--- config.mk ---
export PLATFORM = asap7
export DESIGN_NAME = uib_arbiter
export DESIGN_NICKNAME = d
export VERILOG_FILES = /design/src/rtl/uib_arbiter.sv
export SDC_FILE = /design/constraint.sdc
export NUM_CORES = 1
export LEC_CHECK = 0
export BUFFER_PORTS_ARGS = -buffer_cell BUFx2_ASAP7_75t_R
export CORE_MARGIN = 2
export CORE_UTILIZATION = 35
export CORNER = WC
export DETAILED_ROUTE_END_ITERATION = 12
export PLACE_DENSITY = 0.95
export SLEW_MARGIN = 25
export SYNTH_ARGS = -nofsm -noshare
export SYNTH_HDL_FRONTEND = slang
export SYNTH_SLANG_ARGS = --single-unit
--- constraint.sdc ---
# times in ps, capacitances in fF
create_clock -name clk -period 300 [get_ports clk]
set_input_delay 15 -clock clk [delete_from_list [all_inputs] [get_ports clk]]
set_output_delay 15 -clock clk [all_outputs]
set_load 5 [all_outputs]
--- src/rtl/uib_arbiter.sv ---
// uib_arbiter: two-master to one-slave UIB arbiter in front of main memory.
// Master 0 is instruction fetch and master 1 is load/store.
// The grant path is combinational. Read data returns exactly one cycle after
// the grant and is steered back to the master that issued the read.
module uib_arbiter #(
  parameter int XLEN       = 32,
  parameter int AW         = 32,
  parameter int MW         = 2,
  parameter int FIXED_PRIO = 0
) (
  input  logic            clk,
  input  logic            rst,
  input  logic            m0_req,
  input  logic            m0_wen,
  input  logic [AW-1:0]   m0_addr,
  input  logic [MW-1:0]   m0_mode,
  input  logic [XLEN-1:0] m0_wdata,
  output logic            m0_gnt,
  output logic            m0_rvalid,
  output logic [XLEN-1:0] m0_rdata,
  input  logic            m1_req,
  input  logic            m1_wen,
  input  logic [AW-1:0]   m1_addr,
  input  logic [MW-1:0]   m1_mode,
  input  logic [XLEN-1:0] m1_wdata,
  output logic            m1_gnt,
  output logic            m1_rvalid,
  output logic [XLEN-1:0] m1_rdata,
  output logic            bus_req,
  output logic            bus_wen,
  output logic [AW-1:0]   bus_addr,
  output logic [MW-1:0]   bus_mode,
  output logic [XLEN-1:0] bus_dat_i,
  input  logic [XLEN-1:0] bus_dat_o
);

  typedef enum logic [1:0] {IDLE, RD0, RD1} owner_t;

  owner_t owner, owner_nxt;
  logic   last_gnt;   // 1 = master 1 won most recently
  logic   sel1;

  // Arbitration: under contention, fixed priority favours m0 and round-robin
  // favours the master that did not win last time.
  always_comb begin
    sel1 = 1'b0;
    if (m0_req && m1_req)
      sel1 = (FIXED_PRIO != 0) ? 1'b0 : ~last_gnt;
    else
      sel1 = m1_req;
    bus_req = ~rst & (m0_req | m1_req);
    m0_gnt  = ~rst & m0_req & ~sel1;
    m1_gnt  = ~rst & m1_req &  sel1;
  end

  // Request fields are taken from the granted master, and are zero when no master is granted.
  always_comb begin
    bus_wen   = 1'b0;
    bus_addr  = '0;
    bus_mode  = '0;
    bus_dat_i = '0;
    if (m0_gnt) begin
      bus_wen   = m0_wen;
      bus_addr  = m0_addr;
      bus_mode  = m0_mode;
      bus_dat_i = m0_wdata;
    end else if (m1_gnt) begin
      bus_wen   = m1_wen;
      bus_addr  = m1_addr;
      bus_mode  = m1_mode;
      bus_dat_i = m1_wdata;
    end
  end

  // Round-robin history. It advances only when a master is actually granted.
  always_ff @(posedge clk) begin
    if (rst)
      last_gnt <= 1'b1;
    else if (bus_req)
      last_gnt <= m1_gnt;
  end

  // Owner register: records which master's read returns next cycle.
  always_ff @(posedge clk) begin
    if (rst) owner <= IDLE;
    else     owner <= owner_nxt;
  end

  // Next owner. Only a granted read creates an outstanding response.
  always_comb begin
    owner_nxt = IDLE;
    if (m0_gnt && !m0_wen)      owner_nxt = RD0;
    else if (m1_gnt && !m1_wen) owner_nxt = RD1;
  end

  // Read return steering. Read data is zero toward a master that has no response due.
  always_comb begin
    m0_rvalid = (owner == RD0);
    m1_rvalid = (owner == RD1);
    m0_rdata  = m0_rvalid ? bus_dat_o : '0;
    m1_rdata  = m1_rvalid ? bus_dat_o : '0;
  end

endmodule

---- Yosys cells after proc, flatten, opt, wreduce, memory -nomap -nowiden ----
Cells that the tools add are included.
storage, ports and cells
  register bits ........................... 3
  output and inout bits ................... 136
  logic and storage cells ................. 33
operators by class
  eq/ne operators ......................... 2
  mux-type cells .......................... 13
  bitwise gates (word level) .............. 9
  reduce and logical (&&, ||, !) cells .... 6
operators by type and width
  cell                  count
  $mux W32              6
  $mux W2               3
  $and A1 B1 Y1         5
  $mux W1               4
  $logic_and A1 B1 Y1   3
  $not A1 Y1            3
  $eq A2 B1 Y1 const B  1
  $eq A2 B2 Y1 const B  1
  $logic_not A1 Y1      2
  $reduce_or A2 Y1      1
  $or A1 B1 Y1          1

---- Logic depth before layout (Yosys ltp) ----
Gate-level depths: netlist of run 1.
  depth in word-level cells ............... 6
  depth in mapped cells ................... 6
  depth with buffers taken out ............ 3

---- Worst setup path before layout of run 1 ----
No wires, ideal clock.
  path kind ............................... register to output
  start point ............................. register last_gnt
  end point ............................... output bus_dat_i[10]
  arrival ................................. 296.1 ps
  required time ........................... 285.0 ps
  slack ................................... -11.1 ps
  stages on the path, launching flop included .. 6
  cell sequence ........................... DFFHQNx1 > NAND2x2 > BUFx6f > BUFx4f > AND4x1 > AO21x1
between the ends
  word-level cells in the longest chain between the ends .. 5
RTL lines
  what                                                line    text
  start, declared                                     40      logic last_gnt;
  start signal, assigned                              80      last_gnt <= m1_gnt;
  $not A1 Y1 (*)                                      48      sel1 = (FIXED_PRIO != 0) ? 1'b0 : ~last_gnt;
  $mux W1 (*)                                         47      if (m0_req && m1_req)
  $and A1 B1 Y1 / $not A1 Y1 (equally long branches)  53, 52
  $mux W32 / $and A1 B1 Y1 (equally long branches)    67, 52
  $mux W32 (*)                                        62      if (m0_gnt) begin
  end, declared                                       33      output logic [XLEN-1:0] bus_dat_i,
Every way passes the cells marked *; elsewhere a longest branch is shown, timed or not.

---- Worst setup path in the final report of run 1 ----
  start point ............................. register last_gnt
  end point ............................... output bus_addr[18]
between the ends
  word-level cells in the longest chain between the ends .. 5
RTL lines
  what                                                line    text
  $not A1 Y1 (*)                                      48
  $mux W1 (*)                                         47
  $and A1 B1 Y1 / $not A1 Y1 (equally long branches)  53, 52
  $mux W32 / $and A1 B1 Y1 (equally long branches)    67, 52
  $mux W32 (*)                                        62
  end, declared                                       31      output logic [AW-1:0] bus_addr,
Marks and branches as above.

==> results of run 1 <==
## report_power, final
part | leakage (nW) | internal (mW) | switching, mW | total (mW)
registers | 8.60 | 0.00992 | 0.000493 | 0.0104
clock network | 3.77 | 0.0104 | 0.00563 | 0.0160
logic | 1100 | 0.0924 | 0.0889 | 0.182
total | 1120 | 0.113 | 0.0950 | 0.209
## flip-flops by register name, indices dropped and copies added, names as in the netlist
| name | count |
|---|---|
| last_gnt | 1 |
| owner | 2 |
## cell families (layout without fill, tap and decap cells)
group	Yosys count	after routing	share of synthesized area (%)
flops	3	3	2.84
simple gates	206	206	62.0
buf+inv	56	349	14.4
compound gates	70	70	20.8
## metal layers
layer	vias up	global-route usage, %	wire length, um
M1	1804	-	-
M2	2341	19.3	528
M3	560	21.2	762
M4	179	10.9	386
M5	2	8.20	235
M6	0	0	0
M7	-	0	0
## critical path: cells and delay by family, from the launching register on
| family | cells | cell delay [ps] |
|---|---|---|
| buffers and inverters | 3 | 115 |
| AO/OA/AOI/OAI | 2 | 91 |
| flip-flops | 1 | 92 |
## area by class of cell
| type | instances | area [um2] |
|---|---|---|
| flip-flops and latches | 3 | 0.875 |
| fillers | 394 | 24.9 |
| multi-input cells | 276 | 25.7 |
| clock buffers | 4 | 0.292 |
| inverters | 6 | 0.394 |
| well taps | 68 | 1.98 |
| repair buffers | 339 | 31.1 |
## placed cells by master (no fill, tap or decap), types with 2 or more instances in the layout
master,instances
BUFx12f_ASAP7_75t_R,9
BUFx3_ASAP7_75t_R,117
AND2x4_ASAP7_75t_R,2
DFFHQNx1_ASAP7_75t_R,3
AND4x1_ASAP7_75t_R,67
AND3x1_ASAP7_75t_R,65
BUFx6f_ASAP7_75t_R,40
OA21x2_ASAP7_75t_R,3
AO21x1_ASAP7_75t_R,48
INVx1_ASAP7_75t_R,3
AO21x2_ASAP7_75t_R,19
AND2x2_ASAP7_75t_R,69
BUFx2_ASAP7_75t_R,175
## worst max path at each step
stage | slack (ps) | end | cells past startpoint
detailed placement | -21 | bus_addr[14] | 5
floorplan | 2 | bus_dat_i[10] | 5
finish | -79 | bus_addr[18] | 5
global route | -82 | bus_addr[13] | 5
CTS | -75 | bus_addr[29] | 5
global placement | -18 | bus_addr[14] | 5
## per-stage QoR
| stage | instances | setup TNS (ps) |
|---|---|---|
| after global placement | 678 | -861 |
| after floorplan | 335 | 0 |
| final | 696 | -5995 |
| after CTS | 694 | -5607 |
| after global routing | 696 | -7132 |
| after detailed placement | 678 | -1159 |
## repair_timing
action,in CTS,in global routing
hold buffers,1,0
hold endpoints to repair,1,0
setup endpoints to repair,135,135
gates cloned,9,2
resized for setup,185,59
setup buffers,2,0
pin swaps,23,39
==> flow_summary.json, run 1 <==
{
  "initial_core_util_pct": 36.1,
  "die_area_um2": 179,
  "grt_start_max_net_pins": 44,
  "io_buffer_count": 305,
  "finalWorstPathRequiredPeriod_ps": 379,
  "place_worst_setup_slack_ps": -21.1,
  "layout_setup_ws_ps": -78.8,
  "r2r_slack_ps": 25,
  "syn2layout_area_growth_pct": 96.3,
  "design.final.nets": 799,
  "drc": 0,
  "critPathLaunch": "last_gnt",
  "row_count": 34,
  "syn_inst": 335,
  "grt_pass1_vias": 4684,
  "fmax_mhz": 2640,
  "dr_total_vias": 4886,
  "cellLeakagePower_nw": 1120,
  "yosys_reg_bits": 3,
  "tightestPinTransition_ps": 105,
  "clock_sink_count": 3,
  "slew_viol_final": 0,
  "post-dp-hpwl_mm": 1.51,
  "finalHoldWorstSlack_ps": 4.40,
  "worst_skew_pair_later_pin_latency_ps": 53,
  "ant_nets": 0,
  "most_instantiated_library_cell_after_synthesis": "AND2x2_ASAP7_75t_R",
  "num_io_pins": 306,
  "crit_path_end_kind": "output port",
  "criticalPathCategory": "flop to output port",
  "worstHoldStart": "m0_wen",
  "synth_async_sr_flop_share_pct": 0,
  "sequential_element_share_of_the_synthesized_area_pct": 2.84,
  "failed_checks": "negative setup slack",
  "globalRouteOverflowTotal": 0,
  "floorplan.core_area_um2": 85.3,
  "r2r_cells": 4,
  "final_area_um2": 60.4,
  "cts_root_buffer": "BUFx2_ASAP7_75t_R",
  "finalWeightedCongestion": 0.610,
  "grt_first_pass_wirelength_mm": 2.69,
  "power_density_nw_per_um2": 3460,
  "dr.first_iter.drc_count": 192,
  "synth_area_leader_cell": "AND4x1_ASAP7_75t_R",
  "synthesis.area_per_instance_um2": 0.0918,
  "detailed_place.area_um2": 53.3,
  "grt_usage_pct": 11.9,
  "routed_wirelength_mm": 1.91,
  "worst_path_largest_cell_delay_ps": 92,
  "layout.core_utilization_pct": 70.8,
  "synth_area_um2": 30.8,
  "routed_length_per_placed_instance_um": 2.75,
  "min-delay-path-class": "input pin to flop",
  "period_share_pct": 126,
  "drv_cap": 0,
  "timing.hold.worst_path_depth": 3,
  "cts_buffers": 3,
  "synthesis.nets": 505,
  "synth_top_cells_by_area": "AND4x1_ASAP7_75t_R, AND2x2_ASAP7_75t_R, AND3x1_ASAP7_75t_R",
  "number_of_distinct_library_cell_variants_in_the_gate_level_netlist_after_synthesis": 17,
  "cts_max_level": 1,
  "synthTopCellsByCount": "AND2x2_ASAP7_75t_R, AND4x1_ASAP7_75t_R, AND3x1_ASAP7_75t_R, AO21x1_ASAP7_75t_R, BUFx2_ASAP7_75t_R",
  "layout-drive-gt1-share_pct": 70.2,
  "synth.yosys.warnings": 1,
  "cts_tree": "built",
  "unrepaired_setup_endpoints_after_global_routing": "yes",
  "cp.arrival_ps": 364,
  "hold_end": "owner[0]",
  "finalSetupViolations": 134,
  "critical-path-slowest-cell": "DFFHQNx1_ASAP7_75t_R",
  "crit_fanout": 35,
  "setup.worst_path.start_class": "flop",
  "clk_pin_slew_ps": 18,
  "worst_path_most_repeated_cell": "BUFx3_ASAP7_75t_R",
  "vdd.ir_drop.worst_v": 0.00120,
  "r2r_start": "last_gnt",
  "detail_route.vias_per_cell": 7.02,
  "final_hold_viol_count": 0,
  "first_pass_iters": 4,
  "worstPathRequired_ps": 285,
  "design_power_total_uw": 209,
  "run_status": "complete, but fails checks",
  "crit-reg2reg-capture": "owner[1]",
  "die_height_um": 13.4,
  "synth_flop_cell": "DFFHQNx1_ASAP7_75t_R",
  "critical_path.cell_chain": "BUFx3, OA21x2, BUFx12f, AO21x1, BUFx3",
  "fp.dieW_um": 13.4,
  "antennaDiodeCount": 0,
  "cts-root-to-sink-buffers": 2,
  "worst_slew_margin_rel_pct": 67.2,
  "finalClockSkew_ps": 3.61,
  "synth.top_cell.area_share_pct": 22.2
}
No activity file was read; power rests on OpenSTA's default activity.
==> inputs of run 2 (changes only) <==
CORE_UTILIZATION = 36   (was 35)
CTS_BUF_LIST = BUFx8_ASAP7_75t_R   (was unset)
GPL_TIMING_DRIVEN = 0   (was unset)
REMOVE_ABC_BUFFERS = 1   (was unset)
==> flow_summary.json, run 2 (synthesis gave the netlist of run 1 again) <==
{
  "worstHoldStart": "m0_wen",
  "cts-root-to-sink-buffers": 2,
  "unrepaired_setup_endpoints_after_global_routing": "yes",
  "cts_buffers": 3,
  "crit_path_end_kind": "output port",
  "r2r_start": "last_gnt",
  "die_height_um": 13.2,
  "cts_tree": "built",
  "cellLeakagePower_nw": 1190,
  "r2r_slack_ps": 0.3,
  "routed_length_per_placed_instance_um": 3.01,
  "critical_path.top_delay_family": "buffers and inverters",
  "layout-drive-gt1-share_pct": 70.6,
  "max_flop_register": "owner",
  "finalClockSkew_ps": 0.0971,
  "cts_root_buffer": "BUFx8_ASAP7_75t_R",
  "fill_cells": 293,
  "tightestPinTransition_ps": 105,
  "num_io_pins": 306,
  "vdd.ir_drop.worst_v": 0.00111,
  "cts_max_level": 1,
  "min-delay-path-class": "input pin to flop",
  "globalRouteOverflowTotal": 0,
  "final_area_um2": 63.9,
  "r2r_cells": 5,
  "setup.worst_path.start_class": "flop",
  "critical_path_buffers_and_inverters": 4,
  "finalSetupViolations": 135,
  "post_layout_nonfiller_instances": 713,
  "worst_slew_margin_rel_pct": 67.1,
  "detailed_place.area_um2": 53.7,
  "drv_cap": 0,
  "post-dp-hpwl_mm": 1.55,
  "design.final.nets": 818,
  "finalWeightedCongestion": 0.604,
  "cp.arrival_ps": 389,
  "dr_total_vias": 5147,
  "grt_start_max_net_pins": 50,
  "worstPathRequired_ps": 285,
  "run_status": "complete, but fails checks",
  "die_area_um2": 175,
  "period_share_pct": 135,
  "first_pass_iters": 4,
  "failed_checks": "negative setup slack",
  "post-place-cells": 670,
  "timing.hold.worst_path_depth": 3,
  "layout_top_registers": "owner (2), last_gnt (1)",
  "design_power_total_uw": 239,
  "antennaDiodeCount": 0,
  "power_density_nw_per_um2": 3740,
  "mostFrequentLayoutCell": "BUFx2_ASAP7_75t_R",
  "detail_route.vias_per_cell": 7.22,
  "worst_path_largest_cell_delay_ps": 80,
  "clk_pin_slew_ps": 14,
  "grt_usage_pct": 13.5,
  "layout_setup_ws_ps": -104,
  "dr.first_iter.drc_count": 157,
  "fmax_mhz": 2480,
  "largest_register_ff_count": 2,
  "grt_first_pass_wirelength_mm": 2.97,
  "place_worst_setup_slack_ps": -109,
  "criticalPathCategory": "flop to output port",
  "hold_end": "owner[0]",
  "final_hold_viol_count": 0,
  "crit_fanout": 8,
  "slew_viol_final": 0,
  "grt_pass1_vias": 4953,
  "worst_skew_pair_later_pin_latency_ps": 57,
  "drc": 0,
  "floorplan.core_area_um2": 81.8,
  "finalWorstPathRequiredPeriod_ps": 404,
  "routed_wirelength_mm": 2.15,
  "critical-path-slowest-cell": "DFFHQNx1_ASAP7_75t_R",
  "syn2layout_area_growth_pct": 108,
  "critical_path.cell_chain": "BUFx3, NAND2x2, BUFx6f, BUFx6f, AND4x1, AO21x1, BUFx3",
  "ant_nets": 0,
  "mostFrequentLayoutCells": "BUFx2_ASAP7_75t_R, BUFx3_ASAP7_75t_R, AND2x2_ASAP7_75t_R",
  "row_count": 33,
  "io_buffer_count": 305,
  "initial_core_util_pct": 37.6,
  "layout.core_utilization_pct": 78.1,
  "crit-reg2reg-capture": "owner[0]",
  "fp.dieW_um": 13.2,
  "clock_sink_count": 3
}
run 2: area by class of cell:
class                   instances  area [um2]  share of cell area, %
clock buffers                   3       0.525                  0.822
repair buffers                358        34.4                   53.9
inverters                       6       0.423                  0.662
multi-input cells             276        25.6                   40.1
clock inverters                 1      0.0437                 0.0685
well taps                      66        1.92                   3.01
flip-flops and latches          3       0.904                   1.42
run 2: worst register-to-register path: cells and delay by family (launching register included):
kind	cells	stage delay (ps)
AND/OR/NAND/NOR	3	109
buffers and inverters	2	92
flip-flops	1	80
run 2: worst max-delay path by stage:
stage | slack [ps] | end | depth (start not counted) | startpoint
after floorplan | -192 | m1_rdata[0] | 2 | owner[1]
after global placement | -282 | m1_rvalid | 3 | owner[1]
after detailed placement | -109 | m0_rdata[12] | 4 | owner[0]
after CTS | -95 | bus_addr[13] | 7 | last_gnt
after global routing | -110 | bus_addr[18] | 7 | last_gnt
final | -104 | bus_addr[18] | 7 | last_gnt
run 2: where the power goes:
part           internal, mW  switching, mW
registers            0.0100       0.000560
clock network        0.0268        0.00621
logic                 0.100         0.0937
run 2: timing repair:
action	4_1_cts	5_1_grt
hold buffers	1	0
setup buffers	22	3
gates resized for setup	209	16
pin swaps	17	10
gates cloned	10	4
endpoints found under the hold margin	1	0
endpoints found under the setup margin	135	136
run 2: stage by stage:
stage / hold slack [ps] / TNS (ps)
2_1_floorplan: 25.2 / -19434
3_3_place_gp: 52.0 / -32173
3_5_place_dp: 52.8 / -8243
4_1_cts: 1.08 / -7766
5_1_grt: 1.91 / -9414
6_report: 2.38 / -8619
run 2: metal layers:
layer  routed length (um)  part of all wire, %  vias up  GRT usage [%]
M1                      -                    -     1842              -
M2                    576                   27     2454           21.5
M3                    870                   41      693           23.6
M4                    501                   23      156           14.8
M5                    195                  9.1        2           7.41
M6                      2                0.093        0              0
M7                      0                    0        -              0
